Note: the PDK is modified. The flow below ran on ASAP7 with modified .lib files, in which the cells' delays, pin capacitances and power were randomly rescaled. The results are therefore not those of the original ASAP7. The other PDK files (.lef, .gds, wire RC) are unchanged.

File: src/rtl/proc_pkg.sv
// rtl/proc_pkg.sv - shared constants, instruction fields and FSM state type for the memory stage
package proc_pkg;

  localparam int MAU_DATA_W = 16;
  localparam int MAU_ADDR_W = 16;
  localparam int INSTR_W    = 16;

  // Destination register field of the instruction word.
  localparam int DEST_HI = 10;
  localparam int DEST_LO = 8;

  typedef enum logic {
    IDLE     = 1'b0,
    MEM_WAIT = 1'b1
  } mau_state_e;

endpackage

File: src/rtl/mem_wait_timer.sv
// rtl/mem_wait_timer.sv - saturating wait counter; expired flags the last permitted wait cycle
module mem_wait_timer
  import proc_pkg::*;
#(
  parameter int MAX_WAIT = 255,
  parameter int CNT_W    = $clog2(MAX_WAIT + 1)
) (
  input  logic clk,
  input  logic rst,
  input  logic clr_i,
  input  logic en_i,
  output logic expired_o
);

  localparam logic [CNT_W-1:0] LIMIT = CNT_W'(MAX_WAIT);
  localparam logic [CNT_W-1:0] LAST  = CNT_W'(MAX_WAIT - 1);

  logic [CNT_W-1:0] cnt_q, cnt_d;

  always_comb begin
    cnt_d = cnt_q;
    if (clr_i) begin
      cnt_d = '0;
    end else if (en_i && (cnt_q != LIMIT)) begin
      cnt_d = cnt_q + CNT_W'(1);
    end
  end

  always_ff @(posedge clk or posedge rst) begin
    if (rst) begin
      cnt_q <= '0;
    end else begin
      cnt_q <= cnt_d;
    end
  end

  // A miss in this cycle makes the count reach MAX_WAIT at the coming edge.
  assign expired_o = (cnt_q == LAST);

endmodule

File: src/rtl/mem_access_unit2.sv
// rtl/mem_access_unit2.sv - memory-access stage: dmem req/ack with timeout, registered writeback bundle
module mem_access_unit2
  import proc_pkg::*;
#(
  parameter int DATA_W   = MAU_DATA_W,
  parameter int ADDR_W   = MAU_ADDR_W,
  parameter int MAX_WAIT = 255
) (
  input  logic               clk,
  input  logic               rst,
  input  logic               ex_valid,
  input  logic [INSTR_W-1:0] ex_instr,
  input  logic [DATA_W-1:0]  ex_aluresult,
  input  logic [DATA_W-1:0]  ex_storeval,
  input  logic               ex_isld,
  input  logic               ex_isst,
  input  logic               ex_iswb,
  input  logic               flush,
  output logic               stall,
  output logic               dmem_req,
  output logic               dmem_we,
  output logic [ADDR_W-1:0]  dmem_addr,
  output logic [DATA_W-1:0]  dmem_wdata,
  input  logic               dmem_ack,
  input  logic [DATA_W-1:0]  dmem_rdata,
  output logic               wb_valid,
  output logic               iswb,
  output logic               isld,
  output logic [INSTR_W-1:0] instr,
  output logic [DATA_W-1:0]  ldresult,
  output logic [DATA_W-1:0]  aluresult,
  output logic               mem_err
);

  mau_state_e         state_q;
  logic               kill_q, kill_d;
  logic               lat_isld_q, lat_isst_q, lat_iswb_q;
  logic [INSTR_W-1:0] lat_instr_q;
  logic [DATA_W-1:0]  lat_alu_q, lat_wdata_q;
  logic               wb_valid_q, iswb_q, isld_q, mem_err_q;
  logic [INSTR_W-1:0] instr_q;
  logic [DATA_W-1:0]  ldresult_q, aluresult_q;
  logic               in_wait, expired;

  assign in_wait = (state_q == MEM_WAIT);
  assign kill_d  = kill_q | flush;

  mem_wait_timer #(.MAX_WAIT(MAX_WAIT)) u_timer (
    .clk       (clk),
    .rst       (rst),
    .clr_i     (!in_wait),
    .en_i      (in_wait && !dmem_ack),
    .expired_o (expired)
  );

  always_ff @(posedge clk or posedge rst) begin
    if (rst) begin
      state_q     <= IDLE;
      kill_q      <= 1'b0;
      lat_isld_q  <= 1'b0;
      lat_isst_q  <= 1'b0;
      lat_iswb_q  <= 1'b0;
      lat_instr_q <= '0;
      lat_alu_q   <= '0;
      lat_wdata_q <= '0;
      wb_valid_q  <= 1'b0;
      iswb_q      <= 1'b0;
      isld_q      <= 1'b0;
      mem_err_q   <= 1'b0;
      instr_q     <= '0;
      ldresult_q  <= '0;
      aluresult_q <= '0;
    end else begin
      wb_valid_q <= 1'b0;
      mem_err_q  <= 1'b0;
      case (state_q)
        IDLE: begin
          if (ex_valid && !flush) begin
            if (ex_isld || ex_isst) begin
              state_q     <= MEM_WAIT;
              kill_q      <= 1'b0;
              lat_isld_q  <= ex_isld;
              lat_isst_q  <= ex_isst;
              lat_iswb_q  <= ex_iswb;
              lat_instr_q <= ex_instr;
              lat_alu_q   <= ex_aluresult;
              lat_wdata_q <= ex_storeval;
            end else begin
              wb_valid_q  <= 1'b1;
              iswb_q      <= ex_iswb;
              isld_q      <= 1'b0;
              instr_q     <= ex_instr;
              ldresult_q  <= '0;
              aluresult_q <= ex_aluresult;
            end
          end
        end
        MEM_WAIT: begin
          if (dmem_ack) begin
            state_q <= IDLE;
            kill_q  <= 1'b0;
            // A squashed instruction still finishes on the bus but never retires.
            if (!kill_d) begin
              wb_valid_q  <= 1'b1;
              iswb_q      <= lat_iswb_q && !lat_isst_q;
              isld_q      <= lat_isld_q;
              instr_q     <= lat_instr_q;
              ldresult_q  <= lat_isld_q ? dmem_rdata : '0;
              aluresult_q <= lat_alu_q;
            end
          end else if (expired) begin
            state_q   <= IDLE;
            kill_q    <= 1'b0;
            mem_err_q <= 1'b1;
          end else begin
            kill_q <= kill_d;
          end
        end
        default: state_q <= IDLE;
      endcase
    end
  end

  assign stall      = in_wait;
  assign dmem_req   = in_wait;
  assign dmem_we    = in_wait && lat_isst_q;
  assign dmem_addr  = lat_alu_q[ADDR_W-1:0];
  assign dmem_wdata = lat_wdata_q;
  assign wb_valid   = wb_valid_q;
  assign iswb       = iswb_q;
  assign isld       = isld_q;
  assign instr      = instr_q;
  assign ldresult   = ldresult_q;
  assign aluresult  = aluresult_q;
  assign mem_err    = mem_err_q;

endmodule

File: config.mk
export PLATFORM = asap7
export DESIGN_NAME = mem_access_unit2
export DESIGN_NICKNAME = d
export VERILOG_FILES = /design/src/rtl/proc_pkg.sv /design/src/rtl/mem_wait_timer.sv /design/src/rtl/mem_access_unit2.sv
export SDC_FILE = /design/constraint.sdc
export NUM_CORES = 1
export LEC_CHECK = 0
export BUFFER_PORTS_ARGS = -buffer_cell BUFx2_ASAP7_75t_R
export CORE_MARGIN = 1.2
export CORE_UTILIZATION = 50
export CORNER = WC
export CTS_CLUSTER_DIAMETER = 20
export DETAILED_ROUTE_END_ITERATION = 10
export PLACE_DENSITY = 0.85
export SETUP_SLACK_MARGIN = 40.0
export SLEW_MARGIN = 10
export SYNTH_ARGS = -nofsm -noshare
export SYNTH_HDL_FRONTEND = slang
export SYNTH_SLANG_ARGS = --single-unit
export TNS_END_PERCENT = 5
export WC_NLDM_LIB_FILES = /design/modified/asap7sc7p5t_AO_RVT_SS_nldm_211120.lib /design/modified/asap7sc7p5t_INVBUF_RVT_SS_nldm_220122.lib /design/modified/asap7sc7p5t_OA_RVT_SS_nldm_211120.lib /design/modified/asap7sc7p5t_SIMPLE_RVT_SS_nldm_211120.lib /design/modified/asap7sc7p5t_SEQ_RVT_SS_nldm_220123.lib
File: constraint.sdc
# times in ps, capacitances in fF
create_clock -name clk -period 510 [get_ports clk]
set_input_delay 25.5 -clock clk [delete_from_list [all_inputs] [get_ports clk]]
set_output_delay 25.5 -clock clk [all_outputs]
set_load 1 [all_outputs]
File: asap7_excerpts/config.mk
# Some lines of asap7/config.mk
# A value set with ?= is a default, which the design's own settings replace.
export DONT_USE_CELLS          = *x1p*_ASAP7* *xp*_ASAP7*
export DONT_USE_CELLS          += SDF* ICG*
export IO_PLACER_H             ?= M4
export IO_PLACER_V             ?= M5
export MIN_ROUTING_LAYER       ?= M2
export MIN_CLK_ROUTING_LAYER   ?= M4
export MAX_ROUTING_LAYER       ?= M7
File: asap7_excerpts/tech.lef
# Some lines of asap7/lef/asap7_tech_1x_201209.lef
LAYER M2
  TYPE ROUTING ;
  DIRECTION HORIZONTAL ;
  WIDTH 0.018 ;
  PITCH 0.045 0.036 ;
END M2
LAYER M3
  TYPE ROUTING ;
  DIRECTION VERTICAL ;
  PITCH 0.036 ;
  WIDTH 0.018 ;
END M3
LAYER M4
  TYPE ROUTING ;
  DIRECTION HORIZONTAL ;
  PITCH 0.048 ;
  WIDTH 0.024 ;
END M4
LAYER M5
  TYPE ROUTING ;
  DIRECTION VERTICAL ;
  PITCH 0.048 ;
  WIDTH 0.024 ;
END M5
LAYER M6
  TYPE ROUTING ;
  DIRECTION HORIZONTAL ;
  PITCH 0.064 ;
  WIDTH 0.032 ;
END M6
LAYER M7
  TYPE ROUTING ;
  DIRECTION VERTICAL ;
  PITCH 0.064 ;
  WIDTH 0.032 ;
  TYPE ROUTING ;
  DIRECTION VERTICAL ;
END M7
# Some lines of asap7/lef/asap7sc7p5t_28_R_1x_220121a.lef
SITE asap7sc7p5t
  CLASS CORE ;
  SIZE 0.054 BY 0.270 ;
END asap7sc7p5t
File: asap7_excerpts/setRC.tcl
# Some lines of asap7/setRC.tcl
# Resistance in kohm and capacitance in fF, per um of wire. Final timing uses extracted values instead.
set_layer_rc -layer M2 -resistance 4.62311E-02 -capacitance 1.84542E-01
set_layer_rc -layer M3 -resistance 3.63251E-02 -capacitance 1.53955E-01
set_layer_rc -layer M4 -resistance 2.03083E-02 -capacitance 1.89434E-01
set_layer_rc -layer M5 -resistance 1.93005E-02 -capacitance 1.71593E-01
set_layer_rc -layer M6 -resistance 1.18619E-02 -capacitance 1.76146E-01
set_layer_rc -layer M7 -resistance 1.25311E-02 -capacitance 1.47030E-01
set_wire_rc -signal -resistance 3.23151E-02 -capacitance 1.73323E-01
set_wire_rc -clock -resistance 5.13971E-02 -capacitance 1.44549E-01
File: asap7_excerpts/modified/cells.lib
/* modified .lib (not the original values) */
/* Excerpt of the modified library that the flow read. Cells: for some kinds of gate, the type with
   the most instances after synthesis of run 1. It also covers part of the worst setup path after
   synthesis of run 1. Delay tables are given for some arcs of that path, cut to the rows and
   columns near its slews and loads. The other tables are samples, cut to their first index points.
   Units and nominal conditions, the same in each file, are given once. Everything else is left out.
   */
/* /design/modified/asap7sc7p5t_AO_RVT_SS_nldm_211120.lib (modified) */
library (asap7sc7p5t_AO_RVT_SS_nldm_211120) {
  delay_model : table_lookup;
  capacitive_load_unit (1,ff);
  leakage_power_unit : "1pW";
  time_unit : "1ps";
  voltage_unit : "1V";
  input_threshold_pct_fall : 50;
  input_threshold_pct_rise : 50;
  nom_voltage : 0.63;
  output_threshold_pct_fall : 50;
  output_threshold_pct_rise : 50;
  slew_lower_threshold_pct_fall : 10;
  slew_lower_threshold_pct_rise : 10;
  slew_upper_threshold_pct_fall : 90;
  slew_upper_threshold_pct_rise : 90;
  lu_table_template (delay_template_7x7_x1) {
    variable_1 : input_net_transition;
    variable_2 : total_output_net_capacitance;
  }
  cell (AO21x1_ASAP7_75t_R) {
    area : 0.08748;
    leakage_power () {
      value : 2138.06;
    }
    pin (Y) {
      direction : output;
      function : "(A1 * A2) + (B)";
      max_capacitance : 46.08;
      timing () {
        related_pin : "A1";
        timing_sense : positive_unate;
        timing_type : combinational;
        cell_rise (delay_template_7x7_x1) {
          index_1 ("5, 10, 20");
          index_2 ("0.72, 1.44");
          values ( \
            "21.5868, 26.1803", \
            "22.6914, 27.2877", \
            "24.828, 29.3942" \
          );
        }
      }
    }
    pin (A1) {
      direction : input;
      capacitance : 0.39617;
      rise_capacitance : 0.39617;
      fall_capacitance : 0.390436;
    }
    pin (A2) {
      direction : input;
      capacitance : 0.406754;
      rise_capacitance : 0.406571;
      fall_capacitance : 0.406754;
    }
    pin (B) {
      direction : input;
      capacitance : 0.407439;
      rise_capacitance : 0.404513;
      fall_capacitance : 0.407439;
    }
  }
}
/* /design/modified/asap7sc7p5t_INVBUF_RVT_SS_nldm_220122.lib (modified) */
library (asap7sc7p5t_INVBUF_RVT_SS_nldm_211120) {
  lu_table_template (delay_template_7x7_x1) {
    variable_1 : input_net_transition;
    variable_2 : total_output_net_capacitance;
  }
  power_lut_template (power_template_7x7_x1) {
    variable_1 : input_transition_time;
    variable_2 : total_output_net_capacitance;
  }
  cell (BUFx2_ASAP7_75t_R) {
    area : 0.0729;
    leakage_power () {
      value : 3149.45;
    }
    pin (Y) {
      direction : output;
      function : "A";
      max_capacitance : 92.16;
      timing () {
        related_pin : "A";
        timing_sense : positive_unate;
        timing_type : combinational;
        cell_rise (delay_template_7x7_x1) {
          index_1 ("10, 20");
          index_2 ("1.44, 2.88");
          values ( \
            "13.1521, 15.8128", \
            "14.9485, 17.5852" \
          );
        }
        cell_fall (delay_template_7x7_x1) {
          index_1 ("5, 10, 20, 40, 80");
          index_2 ("5.76, 11.52");
          values ( \
            "20.1184, 27.3493", \
            "20.9426, 28.1808", \
            "22.7536, 30.0046", \
            "26.2571, 33.4329", \
            "32.1113, 39.4017" \
          );
        }
      }
      internal_power () {
        related_pin : "A";
        rise_power (power_template_7x7_x1) {
          index_1 ("5, 10");
          index_2 ("1.44, 2.88, 5.76");
          values ( \
            "0.120502, 0.12599, 0.130286", \
            "0.118836, 0.124141, 0.128482" \
          );
        }
      }
    }
    pin (A) {
      direction : input;
      capacitance : 0.390005;
      rise_capacitance : 0.390005;
      fall_capacitance : 0.389909;
    }
  }
  cell (INVx1_ASAP7_75t_R) {
    area : 0.04374;
    leakage_power () {
      value : 1386.03;
    }
    pin (Y) {
      direction : output;
      function : "!A";
      max_capacitance : 46.08;
      timing () {
        related_pin : "A";
        timing_sense : negative_unate;
        timing_type : combinational;
        cell_rise (delay_template_7x7_x1) {
          index_1 ("20, 40, 80, 160");
          index_2 ("0.72, 1.44, 2.88");
          values ( \
            "14.2974, 18.8271, 27.5567", \
            "18.9576, 25.2166, 34.6915", \
            "25.1261, 33.8414, 46.9286", \
            "32.9096, 44.9893, 63.2757" \
          );
        }
      }
    }
    pin (A) {
      direction : input;
      capacitance : 0.422499;
      rise_capacitance : 0.422499;
      fall_capacitance : 0.422022;
    }
  }
}
/* /design/modified/asap7sc7p5t_OA_RVT_SS_nldm_211120.lib (modified) */
library (asap7sc7p5t_OA_RVT_SS_nldm_211120) {
  lu_table_template (delay_template_7x7_x1) {
    variable_1 : input_net_transition;
    variable_2 : total_output_net_capacitance;
  }
  cell (OA21x2_ASAP7_75t_R) {
    area : 0.10206;
    leakage_power () {
      value : 2545.59;
    }
    pin (Y) {
      direction : output;
      function : "(A1 * B) + (A2 * B)";
      max_capacitance : 92.16;
    }
    pin (A1) {
      direction : input;
      capacitance : 0.359104;
      rise_capacitance : 0.355832;
      fall_capacitance : 0.359104;
    }
    pin (A2) {
      direction : input;
      capacitance : 0.380047;
      rise_capacitance : 0.380047;
      fall_capacitance : 0.379501;
    }
    pin (B) {
      direction : input;
      capacitance : 0.372126;
      rise_capacitance : 0.372126;
      fall_capacitance : 0.367883;
    }
  }
  cell (OAI21x1_ASAP7_75t_R) {
    area : 0.11664;
    pin (Y) {
      direction : output;
      function : "(!A1 * !A2) + (!B)";
      max_capacitance : 46.08;
      timing () {
        related_pin : "A1";
        timing_sense : negative_unate;
        timing_type : combinational;
        cell_rise (delay_template_7x7_x1) {
          index_1 ("10, 20, 40");
          index_2 ("0.72, 1.44, 2.88");
          values ( \
            "9.25282, 11.8591, 17.0531", \
            "10.9471, 13.5599, 18.7634", \
            "13.9394, 17.0405, 22.188" \
          );
        }
      }
    }
    pin (A1) {
      direction : input;
      capacitance : 0.719768;
      rise_capacitance : 0.719768;
      fall_capacitance : 0.712936;
    }
    pin (A2) {
      direction : input;
      capacitance : 0.612057;
      rise_capacitance : 0.612057;
      fall_capacitance : 0.610749;
    }
    pin (B) {
      direction : input;
      capacitance : 0.817292;
      rise_capacitance : 0.816648;
      fall_capacitance : 0.817292;
    }
  }
}
/* /design/modified/asap7sc7p5t_SIMPLE_RVT_SS_nldm_211120.lib (modified) */
library (asap7sc7p5t_SIMPLE_RVT_SS_nldm_211120) {
  lu_table_template (delay_template_7x7_x1) {
    variable_1 : input_net_transition;
    variable_2 : total_output_net_capacitance;
  }
  power_lut_template (power_template_7x7_x1) {
    variable_1 : input_transition_time;
    variable_2 : total_output_net_capacitance;
  }
  cell (AND4x1_ASAP7_75t_R) {
    area : 0.10206;
    leakage_power () {
      value : 1563.24;
    }
    pin (Y) {
      direction : output;
      function : "(A * B * C * D)";
      max_capacitance : 46.08;
      timing () {
        related_pin : "B";
        timing_sense : positive_unate;
        timing_type : combinational;
        cell_rise (delay_template_7x7_x1) {
          index_1 ("40, 80");
          index_2 ("0.72, 1.44");
          values ( \
            "28.132, 31.8042", \
            "32.812, 36.6249" \
          );
        }
      }
    }
    pin (A) {
      direction : input;
      capacitance : 0.387143;
      rise_capacitance : 0.386682;
      fall_capacitance : 0.387143;
    }
    pin (B) {
      direction : input;
      capacitance : 0.357659;
      rise_capacitance : 0.357659;
      fall_capacitance : 0.351492;
    }
    pin (C) {
      direction : input;
      capacitance : 0.355116;
      rise_capacitance : 0.355116;
      fall_capacitance : 0.347878;
    }
    pin (D) {
      direction : input;
      capacitance : 0.368537;
      rise_capacitance : 0.368537;
      fall_capacitance : 0.360361;
    }
  }
  cell (NAND2x1_ASAP7_75t_R) {
    area : 0.08748;
    leakage_power () {
      value : 1346.27;
    }
    pin (Y) {
      direction : output;
      function : "(!A) + (!B)";
      max_capacitance : 46.08;
      timing () {
        related_pin : "A";
        timing_sense : negative_unate;
        timing_type : combinational;
        cell_rise (delay_template_7x7_x1) {
          index_1 ("5, 10, 20");
          index_2 ("0.72, 1.44, 2.88");
          values ( \
            "8.30291, 10.9357, 16.0902", \
            "9.21492, 11.8703, 17.0462", \
            "11.1772, 13.8164, 18.9925" \
          );
        }
      }
      internal_power () {
        related_pin : "B";
        rise_power (power_template_7x7_x1) {
          index_1 ("5, 10, 20");
          index_2 ("0.72, 1.44, 2.88");
          values ( \
            "0.229154, 0.236322, 0.241536", \
            "0.219743, 0.228718, 0.234934", \
            "0.212435, 0.217276, 0.226338" \
          );
        }
      }
    }
    pin (A) {
      direction : input;
      capacitance : 0.786164;
      rise_capacitance : 0.786164;
      fall_capacitance : 0.758557;
    }
    pin (B) {
      direction : input;
      capacitance : 0.785777;
      rise_capacitance : 0.785699;
      fall_capacitance : 0.785777;
    }
  }
  cell (NOR2x1_ASAP7_75t_R) {
    area : 0.08748;
    leakage_power () {
      value : 2015.27;
    }
    pin (Y) {
      direction : output;
      function : "(!A * !B)";
      max_capacitance : 46.08;
      timing () {
        related_pin : "B";
        timing_sense : negative_unate;
        timing_type : combinational;
        cell_fall (delay_template_7x7_x1) {
          index_1 ("10, 20");
          index_2 ("1.44, 2.88, 5.76");
          values ( \
            "13.0986, 19.1066, 30.8716", \
            "16.196, 22.183, 34.0289" \
          );
        }
      }
    }
    pin (A) {
      direction : input;
      capacitance : 0.742762;
      rise_capacitance : 0.721343;
      fall_capacitance : 0.742762;
    }
    pin (B) {
      direction : input;
      capacitance : 0.754967;
      rise_capacitance : 0.754967;
      fall_capacitance : 0.753605;
    }
  }
  cell (OR3x1_ASAP7_75t_R) {
    area : 0.08748;
    leakage_power () {
      value : 2415.5;
    }
    pin (Y) {
      direction : output;
      function : "(A) + (B) + (C)";
      max_capacitance : 46.08;
      timing () {
        related_pin : "A";
        timing_sense : positive_unate;
        timing_type : combinational;
        cell_rise (delay_template_7x7_x1) {
          index_1 ("5, 10");
          index_2 ("0.72, 1.44, 2.88");
          values ( \
            "13.0905, 16.4068, 22.7616", \
            "14.2773, 17.6099, 23.9945" \
          );
        }
      }
    }
    pin (A) {
      direction : input;
      capacitance : 0.406392;
      rise_capacitance : 0.406392;
      fall_capacitance : 0.405845;
    }
    pin (B) {
      direction : input;
      capacitance : 0.378068;
      rise_capacitance : 0.373189;
      fall_capacitance : 0.378068;
    }
    pin (C) {
      direction : input;
      capacitance : 0.378454;
      rise_capacitance : 0.371843;
      fall_capacitance : 0.378454;
    }
  }
  cell (TIEHIx1_ASAP7_75t_R) {
    area : 0.04374;
    leakage_power () {
      value : 1.97491;
    }
    pin (H) {
      direction : output;
      function : "1";
    }
  }
}
/* /design/modified/asap7sc7p5t_SEQ_RVT_SS_nldm_220123.lib (modified) */
library (asap7sc7p5t_SEQ_RVT_SS_nldm_220123) {
  lu_table_template (delay_template_7x7) {
    variable_1 : input_net_transition;
    variable_2 : total_output_net_capacitance;
  }
  power_lut_template (passive_power_template_7x1) {
    variable_1 : input_transition_time;
  }
  cell (DFFASRHQNx1_ASAP7_75t_R) {
    area : 0.37908;
    leakage_power () {
      value : 7207.9;
    }
    pin (QN) {
      direction : output;
      function : "IQN";
      max_capacitance : 46.08;
      timing () {
        related_pin : "CLK";
        timing_sense : non_unate;
        timing_type : rising_edge;
        cell_fall (delay_template_7x7) {
          index_1 ("5, 10");
          index_2 ("0.72, 1.44, 2.88, 5.76");
          values ( \
            "75.5246, 84.3165, 97.6604, 116.977", \
            "77.2468, 86.0585, 99.405, 118.709" \
          );
        }
      }
    }
    pin (CLK) {
      direction : input;
      capacitance : 0.299448;
      rise_capacitance : 0.299448;
      fall_capacitance : 0.299043;
      internal_power () {
        when : "(!D * !RESETN * !SETN * !QN)";
        rise_power (passive_power_template_7x1) {
          index_1 ("5, 10");
          values ( \
            "0.278071, 0.276012" \
          );
        }
      }
    }
    pin (D) {
      direction : input;
      capacitance : 0.36419;
      rise_capacitance : 0.36419;
      fall_capacitance : 0.359968;
    }
    pin (RESETN) {
      direction : input;
      capacitance : 0.485777;
      rise_capacitance : 0.485777;
      fall_capacitance : 0.483736;
    }
    pin (SETN) {
      direction : input;
      capacitance : 0.708223;
      rise_capacitance : 0.708223;
      fall_capacitance : 0.707871;
    }
    ff (IQN,IQNN) {
      clear : "!SETN";
      clocked_on : "CLK";
      next_state : "!D";
      preset : "!RESETN";
    }
  }
}
The following results are with the modified .lib, not the original.
# Word-level counts from Yosys, hierarchy flattened
# Index checks and enable logic that the tools add are counted.
[totals]
out_inout_bits = 87
register_bits = 113
input_bits = 72
word_cells = 85
ram_bits = 0
mem_count = 0
latchBits = 0
rom_bits = 0
[op_classes]
muxes = 46
div_mod_pow = 0
n_reduce_logical = 12
n_bitwise = 2
order_cmp = 0
eq_ne = 8
multipliers = 0
shift = 0
n_addsub = 1
[ops]
columns = ["operator", "count"]
rows = [
  ["$mux 16", 13],
  ["$pmux 16 s2", 3],
  ["$mux 1", 23],
  ["$mux 8", 2],
  ["$ne 2x2->1 const B", 5],
  ["$pmux 1 s2", 5],
  ["$add 8x1->8 const B", 1],
  ["$eq 8x8->1 const B", 1],
  ["$ne 8x8->1 const B", 1],
  ["$logic_and 1x1->1", 5],
  ["$reduce_and 4->1", 1],
  ["$logic_not 1->1", 3],
  ["$reduce_and 3->1", 1],
  ["$ne 2x1->1 const B", 1],
  ["$reduce_and 2->1", 1],
  ["$logic_or 1x1->1", 1],
  ["$not 1->1", 1],
  ["$or 1x1->1", 1],
]

# Logic depth before layout (Yosys ltp)
# Gate-level depths: netlist of run 1.
[logic_depth]
word_depth = 5
depth_mapped = 7
ltp_nobuf = 4

# Modules after synthesis
# A second synthesis of run 1 with hierarchy kept.
[unflattened]
hier_cells = 631
area_unflattened_um2 = 88.165
[modules_own_cells]
columns = ["mod", "cells_each", "seq_area_each_um2", "n_inst", "area_each_um2"]
rows = [
  ["mem_access_unit2", 584, 39.803, 1, 81.444],
  ["mem_wait_timer", 47, 3.033, 1, 6.721],
]

# Least setup slack after synthesis of run 1
# Ideal clock, no wire load.
[synth_timing]
path_type = "reg2reg"
from = "register state_q, in the netlist dmem_req"
to = "register instr_q[0], in the netlist instr[0]"
path_buffers = 3
path_slack_ps = 232.2
setup_ps = 31.4
path_stages_with_launch = 8
required_time_ps = 478.6
period_less_slack_ps = 277.8
arrival_ps = 246.4
path_cell_list = "DFFASRHQNx1 > INVx1 > AND4x1 > BUFx2 > NOR2x1 > BUFx2 > BUFx2 > OAI21x1"
[synth_via]
elab_chain_len = 3
elab_cells_between_ends = 7
classes_between = "4 x eq/ne; 1 x mux; 1 x bitwise; 1 x reduce/logical"
[synth_rtl]
columns = ["item", "line_no", "source"]
rows = [
  ["start, declared", "mem_access_unit2.sv:35", "mau_state_e state_q;"],
  ["start signal, assigned", "mem_access_unit2.sv:58", "state_q <= IDLE;"],
  ["start signal, assigned", "mem_access_unit2.sv:80", "state_q <= MEM_WAIT;"],
  ["start signal, assigned", "mem_access_unit2.sv:100", "state_q <= IDLE;"],
  ["$not 1->1 (no line)", "-", ""],
  ["$ne 2x2->1 (no line)", "-", ""],
  ["$reduce_and 4->1 (no line)", "-", ""],
  ["end signal, assigned", "mem_access_unit2.sv:92", "instr_q <= ex_instr;"],
  ["end signal, assigned", "mem_access_unit2.sv:107", "instr_q <= lat_instr_q;"],
  ["end, declared", "mem_access_unit2.sv:41", "logic [INSTR_W-1:0] instr_q;"],
]
# Parallel ways exist; a longest one is shown, timed or not.
# A chain may end at the register's enable or synchronous reset.

# Final worst setup path of run 1
[layout_timing]
from = "register state_q, in the netlist dmem_req"
to = "register lat_alu_q[14], in the netlist dmem_addr[14]"
[layout_via]
elab_chain_len = 2
[layout_rtl]
columns = ["item", "line_no", "source"]
rows = [
  ["$not 1->1 (no line)", "-", ""],
  ["$reduce_and 3->1 (no line)", "-", ""],
  ["end signal, assigned", "mem_access_unit2.sv:86", "lat_alu_q <= ex_aluresult;"],
  ["end, declared", "mem_access_unit2.sv:39", "logic [DATA_W-1:0] lat_alu_q, lat_wdata_q;"],
]
# No other way between the ends.

# The excerpt's cells in the synthesized netlist of run 1
[synth_cells_by_type]
columns = ["lib_cell", "count", "area_um2"]
rows = [
  ["BUFx2", 127, 9.258],
  ["DFFASRHQNx1", 113, 42.836],
  ["INVx1", 99, 4.330],
  ["NAND2x1", 86, 7.523],
  ["OA21x2", 51, 5.205],
  ["AO21x1", 38, 3.324],
  ["OAI21x1", 33, 3.849],
  ["AND4x1", 19, 1.939],
  ["OR3x1", 19, 1.662],
  ["NOR2x1", 10, 0.875],
  ["TIEHIx1", 1, 0.044],
  ["other types (14)", 38, 6.313],
  ["total", 634, 87.159],
]

# Slew, load and delay along the worst setup path after synthesis of run 1
# Ideal clock, no wire load.
[synth_launch]
path_type = "reg2reg"
launch_clk_at_ps = 0.0
[synth_arcs]
columns = ["lib_cell", "pins", "edges", "in_slew_ps", "load_fF", "cell_delay_ps", "out_arrival_ps"]
rows = [
  ["DFFASRHQNx1", "CLK->QN", "rise->fall", 0.0, 2.29, 90.5, 90.5],
  ["INVx1", "A->Y", "fall->rise", 50.7, 2.72, 36.8, 127.2],
  ["AND4x1", "B->Y", "rise->rise", 47.0, 0.39, 27.3, 154.5],
  ["BUFx2", "A->Y", "rise->rise", 10.8, 2.68, 15.6, 170.1],
  ["NOR2x1", "B->Y", "rise->fall", 12.6, 2.37, 17.8, 187.9],
  ["BUFx2", "A->Y", "fall->fall", 26.7, 6.21, 24.5, 212.4],
  ["BUFx2", "A->Y", "fall->fall", 18.9, 7.13, 24.3, 236.6],
  ["OAI21x1", "A1->Y", "fall->rise", 21.0, 0.36, 9.8, 246.4],
]
[synth_path_end]
arrival_ps = 246.4
required_time_ps = 478.6
path_slack_ps = 232.2

The following results are with the modified .lib, not the original.
==> impl_metrics.tcl, run 1 <==
set metrics [dict create \
    status "completed" \
    wirelength_m2_um 646 \
    place_congestion 0.545 \
    routed_via_density 6.25 \
    drtIter0Drc 235 \
    ios 159 \
    utilization 0.657 \
    ir_drop_mv 2.32 \
    drc_errors 0 \
    cts_buffer_depth 2 \
    max_freq_mhz 3030 \
    worstHoldPathType "in -> reg" \
    worst_pin_slew_ps 215 \
    finalCritPeriodShare 0.647 \
    netlist_area_um2 87.2 \
    async_reset_ff_frac 1.00 \
    avgSynthCellArea_um2 0.137 \
    slew_headroom 0.328 \
    cts_made_buffers 17 \
    dr_wl_m4_um 204 \
    critPathLaunch "dmem_req" \
    powerDensity_nw_per_um2 6630 \
    grt_pass1_vias 6067 \
    start_kind "register" \
    ys.flop_type "DFFASRHQNx1" \
    rrSetupSlack_ps 180 \
    area_growth_syn_to_layout_pct 28.1 \
    num_rows 48 \
    cp_cell_sequence "BUFx3 -> INVx3 -> BUFx3 -> OR4x1 -> BUFx6f -> NAND2x1 -> OA21x2" \
    die_h_um 15.6 \
    crit_fanout 88 \
    holdWs_ps 2.02 \
    routedWlPerCell_um 1.81 \
    r2r_start "dmem_req" \
    yosysUniqueCellTypes 25 \
    rsz0062_at_grt "false" \
    cts_tree "done" \
    critPathKind "reg -> reg" \
    synth.area.top_cells "DFFASRHQNx1 (49%), BUFx2 (11%), NAND2x1 (8.6%), OA21x2 (6.0%), INVx1 (5.0%)" \
    max_stage_delay_ps 71 \
    portBuffers 158 \
    die_x_um 15.6 \
    path_clk_slew_ps 8 \
    htreeDepth 4 \
    n_antenna_cell 0 \
    cts_sinks 113 \
    syn_inst 634 \
    yosys.area.top_type_share 0.491 \
    crit_path_frequent_cell "BUFx3" \
    dieArea_um2 243 \
    end_kind "register" \
    cp.arrival_ps 349 \
    drv_cap 0 \
    clock_skew_ps 3.19 \
    final_max_slew_viol_count 0 \
    cp.required_ps 530 \
    grt_max_degree 89 \
    m3_length_um 915 \
    clk_latency_ps 50 \
    final-setup-viol-count 0 \
    cts_setup_buffers 0 \
    root_buffer "BUFx4" \
    drive_gt1_frac 0.415 \
    grt_pass1_wl_um 2960 \
    yosysSeqAreaShare 0.491 \
    p_leak_nw 1680 \
    dr_total_vias 6425 \
    dpl.hpwl_um 1170 \
    drt_pass1_iterations 4 \
    yosysWarnings 1 \
    track_usage 0.0940 \
    fp.coreArea_um2 170 \
    start_util 0.513 \
    critical_path.endpoint "dmem_addr[14]" \
    gr-total-overflow 0 \
    hold_violations 0 \
    period_needed_ps 330 \
    synth_largest_area_cell "DFFASRHQNx1" \
    whs_path_depth 3 \
    tns_ps 0 \
    ant_nets 0 \
    drt-total-wl_um 1870 \
    reg2reg_depth 7 \
    r2r-end "dmem_addr[14]" \
    ys_seq_elements 113 \
    finish.net_count 991 \
    worst_path_max_delay_cell "DFFASRHQNx1" \
]
==> registers in the layout, indices dropped and copies added (netlist names) <==
signal,flops
iswb,1
dmem_req,1
isld,1
instr,16
wb_valid,1
mem_err,1
aluresult,16
kill_q,1
lat_isst_q,1
dmem_addr,16
ldresult,16
lat_instr_q,16
lat_iswb_q,1
dmem_wdata,16
lat_isld_q,1
u_timer.cnt_q,8
==> Yosys cell counts (all sizes together), types with 2 or more instances <==
| library cell | count |
|---|---|
| AND3 | 4 |
| AND4 | 19 |
| AO21 | 38 |
| AOI21 | 3 |
| BUF | 128 |
| DFFASRHQN | 113 |
| INV | 99 |
| NAND2 | 86 |
| NOR2 | 10 |
| OA21 | 51 |
| OA211 | 2 |
| OA221 | 16 |
| OAI21 | 33 |
| OR3 | 19 |
| OR4 | 4 |
==> layer usage <==
| metal | track usage | share of wire | vias to the layer above |
|---|---|---|---|
| M7 | 0 | 0 | - |
| M6 | 0 | 0 | 0 |
| M5 | 0.0342 | 0.053 | 0 |
| M4 | 0.0396 | 0.11 | 110 |
| M3 | 0.186 | 0.49 | 472 |
| M2 | 0.203 | 0.35 | 3437 |
| M1 | - | - | 2406 |
==> worst min path at each step <==
stage	startpoint	end
after floorplan	ex_instr[12]	instr[12]
after global placement	ex_instr[13]	instr[13]
after detailed placement	ex_instr[11]	instr[11]
after CTS	dmem_rdata[3]	ldresult[3]
after global routing	dmem_rdata[12]	ldresult[12]
final	dmem_rdata[9]	ldresult[9]
==> cell families after synthesis <==
family | synth area share
buffers and inverters | 0.157
AO/OA/AOI/OAI | 0.199
AND/OR/NAND/NOR | 0.152
flip-flops | 0.491
other | 0.000502
==> timing repair <==
item / 4_1_cts / 5_1_grt
hold endpoints to repair: 94 / 7
resized for setup: 0 / 0
hold buffers: 109 / 7
==> cell type report <==
| cell class | count | area (um2) |
|---|---|---|
| multi-input cells | 293 | 30.6 |
| clock buffers | 23 | 4.59 |
| flip-flops and latches | 113 | 42.8 |
| inverters | 99 | 4.39 |
| tie cells | 113 | 4.94 |
| well taps | 96 | 2.80 |
| fillers | 822 | 58.4 |
| repair buffers | 282 | 20.7 |
| clock inverters | 9 | 0.773 |
==> cells in the final DEF, fill, tap and decap left out, types with 3 or more instances in the layout <==
| cell | instances |
|---|---|
| TIEHIx1 | 113 |
| BUFx10 | 22 |
| OA221x2 | 16 |
| OA21x2 | 51 |
| INVx1 | 97 |
| NOR2x1 | 10 |
| OR3x1 | 19 |
| INVx3 | 4 |
| BUFx3 | 7 |
| DFFASRHQNx1 | 113 |
| AOI21x1 | 3 |
| AO21x1 | 38 |
| AND4x1 | 19 |
| NAND2x1 | 86 |
| BUFx2 | 274 |
| AND3x1 | 4 |
| OAI21x1 | 33 |
| INVx4 | 6 |
| OR4x1 | 4 |
==> metrics by stage <==
| stage | worst slack, ps | std cells | power [mW] | cell area (um2) |
|---|---|---|---|---|
| 2_1_floorplan | 149 | 746 | 0.492 | 92.1 |
| 4_1_cts | 182 | 1021 | 0.742 | 111 |
| 6_report | 180 | 1028 | 0.740 | 112 |
| 3_5_place_dp | 185 | 880 | 0.521 | 97.8 |
| 5_1_grt | 165 | 1028 | 0.765 | 112 |
| 3_3_place_gp | 189 | 880 | 0.518 | 97.8 |
==> power by group <==
group          switching (mW)  internal (mW)  leakage (nW)
sequential             0.0249          0.313           484
clock                  0.0689          0.140           183
combinational          0.0806          0.112          1010
==> worst max-delay path, delay by kind of cell, from the launching register on <==
family,cells,cell delay (ps)
compound gates,1,17
buf+inv,4,108
flops,1,71
simple gates,2,73
(Power assumes the default switching activity.)
==> inputs of run 2 (changes only) <==
==> constraint.sdc (replaced) <==
# times in ps, capacitances in fF
create_clock -name clk -period 340 [get_ports clk]
set_input_delay 17 -clock clk [delete_from_list [all_inputs] [get_ports clk]]
set_output_delay 17 -clock clk [all_outputs]
set_load 1 [all_outputs]
The following results are with the modified .lib, not the original.
==> impl_metrics.tcl, run 2 (synthesized netlist as in run 1, its figures left out) <==
set metrics [dict create \
    drv_cap 0 \
    routed_via_density 6.24 \
    grt_max_degree 114 \
    critPathKind "reg -> reg" \
    clk_latency_ps 50 \
    grt_pass1_wl_um 3010 \
    start_kind "register" \
    tns_ps 0 \
    portBuffers 158 \
    cts_made_buffers 17 \
    gr-total-overflow 0 \
    n_fill_cell 760 \
    die_h_um 15.6 \
    place_congestion 0.540 \
    worstHoldPathType "in -> reg" \
    cts_tree "done" \
    finish.net_count 1032 \
    finalCritPeriodShare 0.846 \
    dpl.hpwl_um 1150 \
    n_antenna_cell 0 \
    multi_input_area_um2 30.6 \
    ir_drop_mv 3.43 \
    setup_ws_ps 52.3 \
    final_cell_area_um2 115 \
    cp.required_ps 358 \
    die_x_um 15.6 \
    drc_errors 0 \
    layout.cells.non_filler 1068 \
    grt_pass1_vias 6220 \
    drtIter0Drc 206 \
    hold_violations 0 \
    place_ws_ps 63.6 \
    rsz0062_at_grt "false" \
    path_clk_slew_ps 8 \
    final_max_slew_viol_count 0 \
    end_kind "register" \
    ios 159 \
    dpl_cell_area_um2 98.1 \
    dr_total_vias 6668 \
    start_util 0.513 \
    drive_gt1_frac 0.439 \
    num_rows 48 \
    cp.arrival_ps 305 \
    clock_skew_ps 3.65 \
    p_leak_nw 1760 \
    worst_pin_slew_ps 158 \
    crit_fanout 50 \
    ant_nets 0 \
    dieArea_um2 243 \
    drt_pass1_iterations 4 \
    placedCellCount 881 \
    track_usage 0.0949 \
    seq_area_um2 42.8 \
    powerDensity_nw_per_um2 9800 \
    final_common_cell "BUFx2" \
    root_buffer "BUFx4" \
    max_freq_mhz 3480 \
    area_growth_syn_to_layout_pct 32.0 \
    cts_buffer_depth 2 \
    drt-total-wl_um 1900 \
    htreeDepth 4 \
    layout_common_cells "BUFx2 (317), DFFASRHQNx1 (113), TIEHIx1 (113)" \
    slew_headroom 0.507 \
    final-setup-viol-count 0 \
    cts_sinks 113 \
    status "completed" \
    fp.coreArea_um2 170 \
    routedWlPerCell_um 1.78 \
    period_needed_ps 288 \
]
[run 2: cell count changes in the layout (fill, tap and decap cells not counted), sizes merged]
cell | previous run | this run
BUF | 305 | 353
INV | 108 | 100
[run 2: critical path: stages, from the launching register on]
cell and delay [ps]:
DFFASRHQNx1 99, INVx3 19, AND4x1 29, BUFx3 41, AND4x1 32, AO21x1 19
[run 2: final timing paths]
| kind | start | end | slack [ps] | cells after the start |
|---|---|---|---|---|
| max | dmem_req | ldresult[5] | 52 | 5 |
| min reg2reg | u_timer.cnt_q[7] | u_timer.cnt_q[7] | 65 | 1 |
| min in group asynchronous | rst | dmem_wdata[2] | 10 | 6 |
| max in group asynchronous | rst | ldresult[3] | 267 | 6 |
| min | ex_isld | lat_isst_q | 2 | 4 |
| max reg2reg | dmem_req | ldresult[5] | 52 | 5 |
[run 2: metal layers]
layer | vias up | global-route usage | wire length (um) | part of all wire
M1 | 2487 | - | - | -
M2 | 3568 | 0.200 | 636 | 0.34
M3 | 502 | 0.194 | 961 | 0.51
M4 | 111 | 0.0387 | 207 | 0.11
M5 | 0 | 0.0331 | 91 | 0.048
M6 | 0 | 0 | 0 | 0
M7 | - | 0 | 0 | 0
[run 2: repair_timing]
item                      4_1_cts  5_1_grt
hold endpoints to repair      201       16
resized for setup               0        0
setup buffers                   0        0
hold buffers                  145       11
[run 2: cell type report]
| class | instances | share of cell area |
|---|---|---|
| multi-input combinational | 293 | 0.266 |
| inverter | 99 | 0.0382 |
| sequential | 113 | 0.372 |
| clock inverter | 1 | 0.000634 |
| tap | 96 | 0.0243 |
| timing repair buffer | 323 | 0.208 |
| tie | 113 | 0.0430 |
| clock buffer | 30 | 0.0474 |
[run 2: through the flow]
stage	power (mW)	util	hold WS, ps
3_5_place_dp	0.781	0.577	26.1
5_1_grt	1.16	0.676	0.0519
4_1_cts	1.13	0.672	0.159
3_3_place_gp	0.778	0.577	26.1
6_report	1.13	0.676	1.98
2_1_floorplan	0.736	-	12.3
[run 2: power by group]
part	switching, mW	leakage, nW	total (mW)	internal [mW]
combinational	0.124	1090	0.302	0.177
clock	0.0957	184	0.318	0.222
sequential	0.0378	484	0.508	0.469
total	0.258	1760	1.13	0.868
==> inputs of run 3 (changes only) <==
==> constraint.sdc (replaced) <==
# times in ps, capacitances in fF
create_clock -name clk -period 280 [get_ports clk]
set_input_delay 14 -clock clk [delete_from_list [all_inputs] [get_ports clk]]
set_output_delay 14 -clock clk [all_outputs]
set_load 1 [all_outputs]
The following results are with the modified .lib, not the original.
==> impl_metrics.tcl, run 3 (synthesized netlist as in run 1, its figures left out) <==
set metrics [dict create \
    cpLargestDelayFamily "flip-flops" \
    drv_cap 0 \
    ios 159 \
    place_congestion 0.543 \
    num_rows 48 \
    p_leak_nw 1990 \
    final-setup-viol-count 0 \
    drt-total-wl_um 2120 \
    end_kind "register" \
    rrSetupSlack_ps 15 \
    worst_pin_slew_ps 166 \
    reg2reg_depth 5 \
    crit_fanout 85 \
    track_usage 0.105 \
    seq_area_um2 42.8 \
    placedCellCount 891 \
    tns_ps 0 \
    drc_errors 0 \
    power.internal_mw 1.06 \
    die_x_um 15.6 \
    final_max_slew_viol_count 0 \
    max_freq_mhz 3780 \
    clock_skew_ps 3.41 \
    grt_pass1_vias 6650 \
    finalCritPeriodShare 0.945 \
    finish.net_count 1092 \
    r2r-end "ldresult[14]" \
    max_stage_delay_ps 82 \
    critPathKind "reg -> reg" \
    drtIter0Drc 219 \
    critical_path.endpoint "ldresult[14]" \
    utilization 0.713 \
    combPwrFrac 0.278 \
    cts_made_buffers 17 \
    p_sw_frac 0.234 \
    htreeDepth 4 \
    gr-total-overflow 0 \
    setup_ws_ps 15.3 \
    slew_headroom 0.481 \
    power_frac_clock 0.278 \
    dieArea_um2 243 \
    cts_buffer_depth 2 \
    cp.depth 5 \
    grt_max_degree 114 \
    clk_latency_ps 51 \
    routedWlPerCell_um 1.88 \
    n_fill_cell 701 \
    cts_tree "done" \
    cp.arrival_ps 283 \
    rsz0062_at_grt "true" \
    critPathLaunch "dmem_req" \
    cts_sinks 113 \
    area_growth_syn_to_layout_pct 39.2 \
    root_buffer "BUFx4" \
    cp_cell_sequence "BUFx3 -> INVx5 -> BUFx16f -> AND4x1 -> AO21x1" \
    grt_pass1_wl_um 3280 \
    place_ws_ps 22.8 \
    layout.cells.non_filler 1129 \
    worst_path_max_delay_cell "DFFASRHQNx1" \
    period_needed_ps 265 \
    netSwitchingPower_mw 0.325 \
    dpl.hpwl_um 1220 \
    ir_drop_mv 4.25 \
    die_h_um 15.6 \
    start_util 0.513 \
    final_common_cell "BUFx2" \
    cp_num_buf_inv 3 \
    design_power_total_mw 1.39 \
    portBuffers 158 \
    worstHoldPathType "in -> async" \
    fp.coreArea_um2 170 \
    layout_common_cells "BUFx2 (355), DFFASRHQNx1 (113), TIEHIx1 (113)" \
    seqPwrFrac 0.445 \
    start_kind "register" \
    hold_violations 0 \
    multi_input_area_um2 31.1 \
    ant_nets 0 \
    status "completed" \
    routed_via_density 6.28 \
    n_antenna_cell 0 \
    cp.required_ps 298 \
    drt_pass1_iterations 4 \
    powerDensity_nw_per_um2 11400 \
    r2r_start "dmem_req" \
    drive_gt1_frac 0.480 \
    dr_total_vias 7093 \
    path_clk_slew_ps 9 \
]
## run 3: final cells by class
cell class              count  area share
well taps                  96      0.0231
clock inverters             5     0.00336
multi-input cells         293       0.256
tie cells                 113      0.0407
repair buffers            383       0.245
flip-flops and latches    113       0.353
inverters                  99      0.0365
clock buffers              27      0.0419
## run 3: per-layer routing
layer  up-vias  track usage  wire (um)
M3         593        0.220       1100
M2        3770        0.214        670
M7           -            0          0
M5           0       0.0436        111
M1        2608            -          -
M6           0            0          0
M4         122       0.0366        236
## run 3: worst min-delay path by stage
stage	startpoint	end	slack, ps	cells after the start
finish	rst	dmem_wdata[2]	2	5
global route	dmem_rdata[4]	ldresult[4]	0.08	4
CTS	ex_instr[12]	lat_instr_q[12]	0.04	4
detailed placement	ex_instr[11]	instr[11]	24	3
global placement	ex_instr[1]	instr[1]	23	3
floorplan	ex_instr[12]	instr[12]	9	2
## run 3: power by group through the flow
stage                     combinational [mW]  clock, mW  sequential (mW)
after detailed placement               0.334          0            0.618
after global routing                   0.408      0.401            0.622
final                                  0.385      0.385            0.617
after global placement                 0.330          0            0.616
after CTS                              0.371      0.388            0.615
after floorplan                        0.282          0            0.611
## run 3: what timing repair did
action	4_1_cts	5_1_grt
hold buffers	184	12
hold endpoints to repair	202	12
pin swaps	3	5
cloned	0	2
gates resized for setup	6	27
setup endpoints to repair	81	104
setup buffers	5	3
## run 3: stage by stage
step | hold slack, ps | area (um2)
6_report | 1.70 | 121
3_5_place_dp | 23.6 | 99.0
2_1_floorplan | 9.33 | 92.1
4_1_cts | 0.0449 | 119
5_1_grt | 0.0823 | 121
3_3_place_gp | 22.9 | 99.0
## run 3: worst min-delay path: stages
cell    delay [ps]
BUFx2           11
BUFx2           12
BUFx2           13
INVx3            6
BUFx6f          30
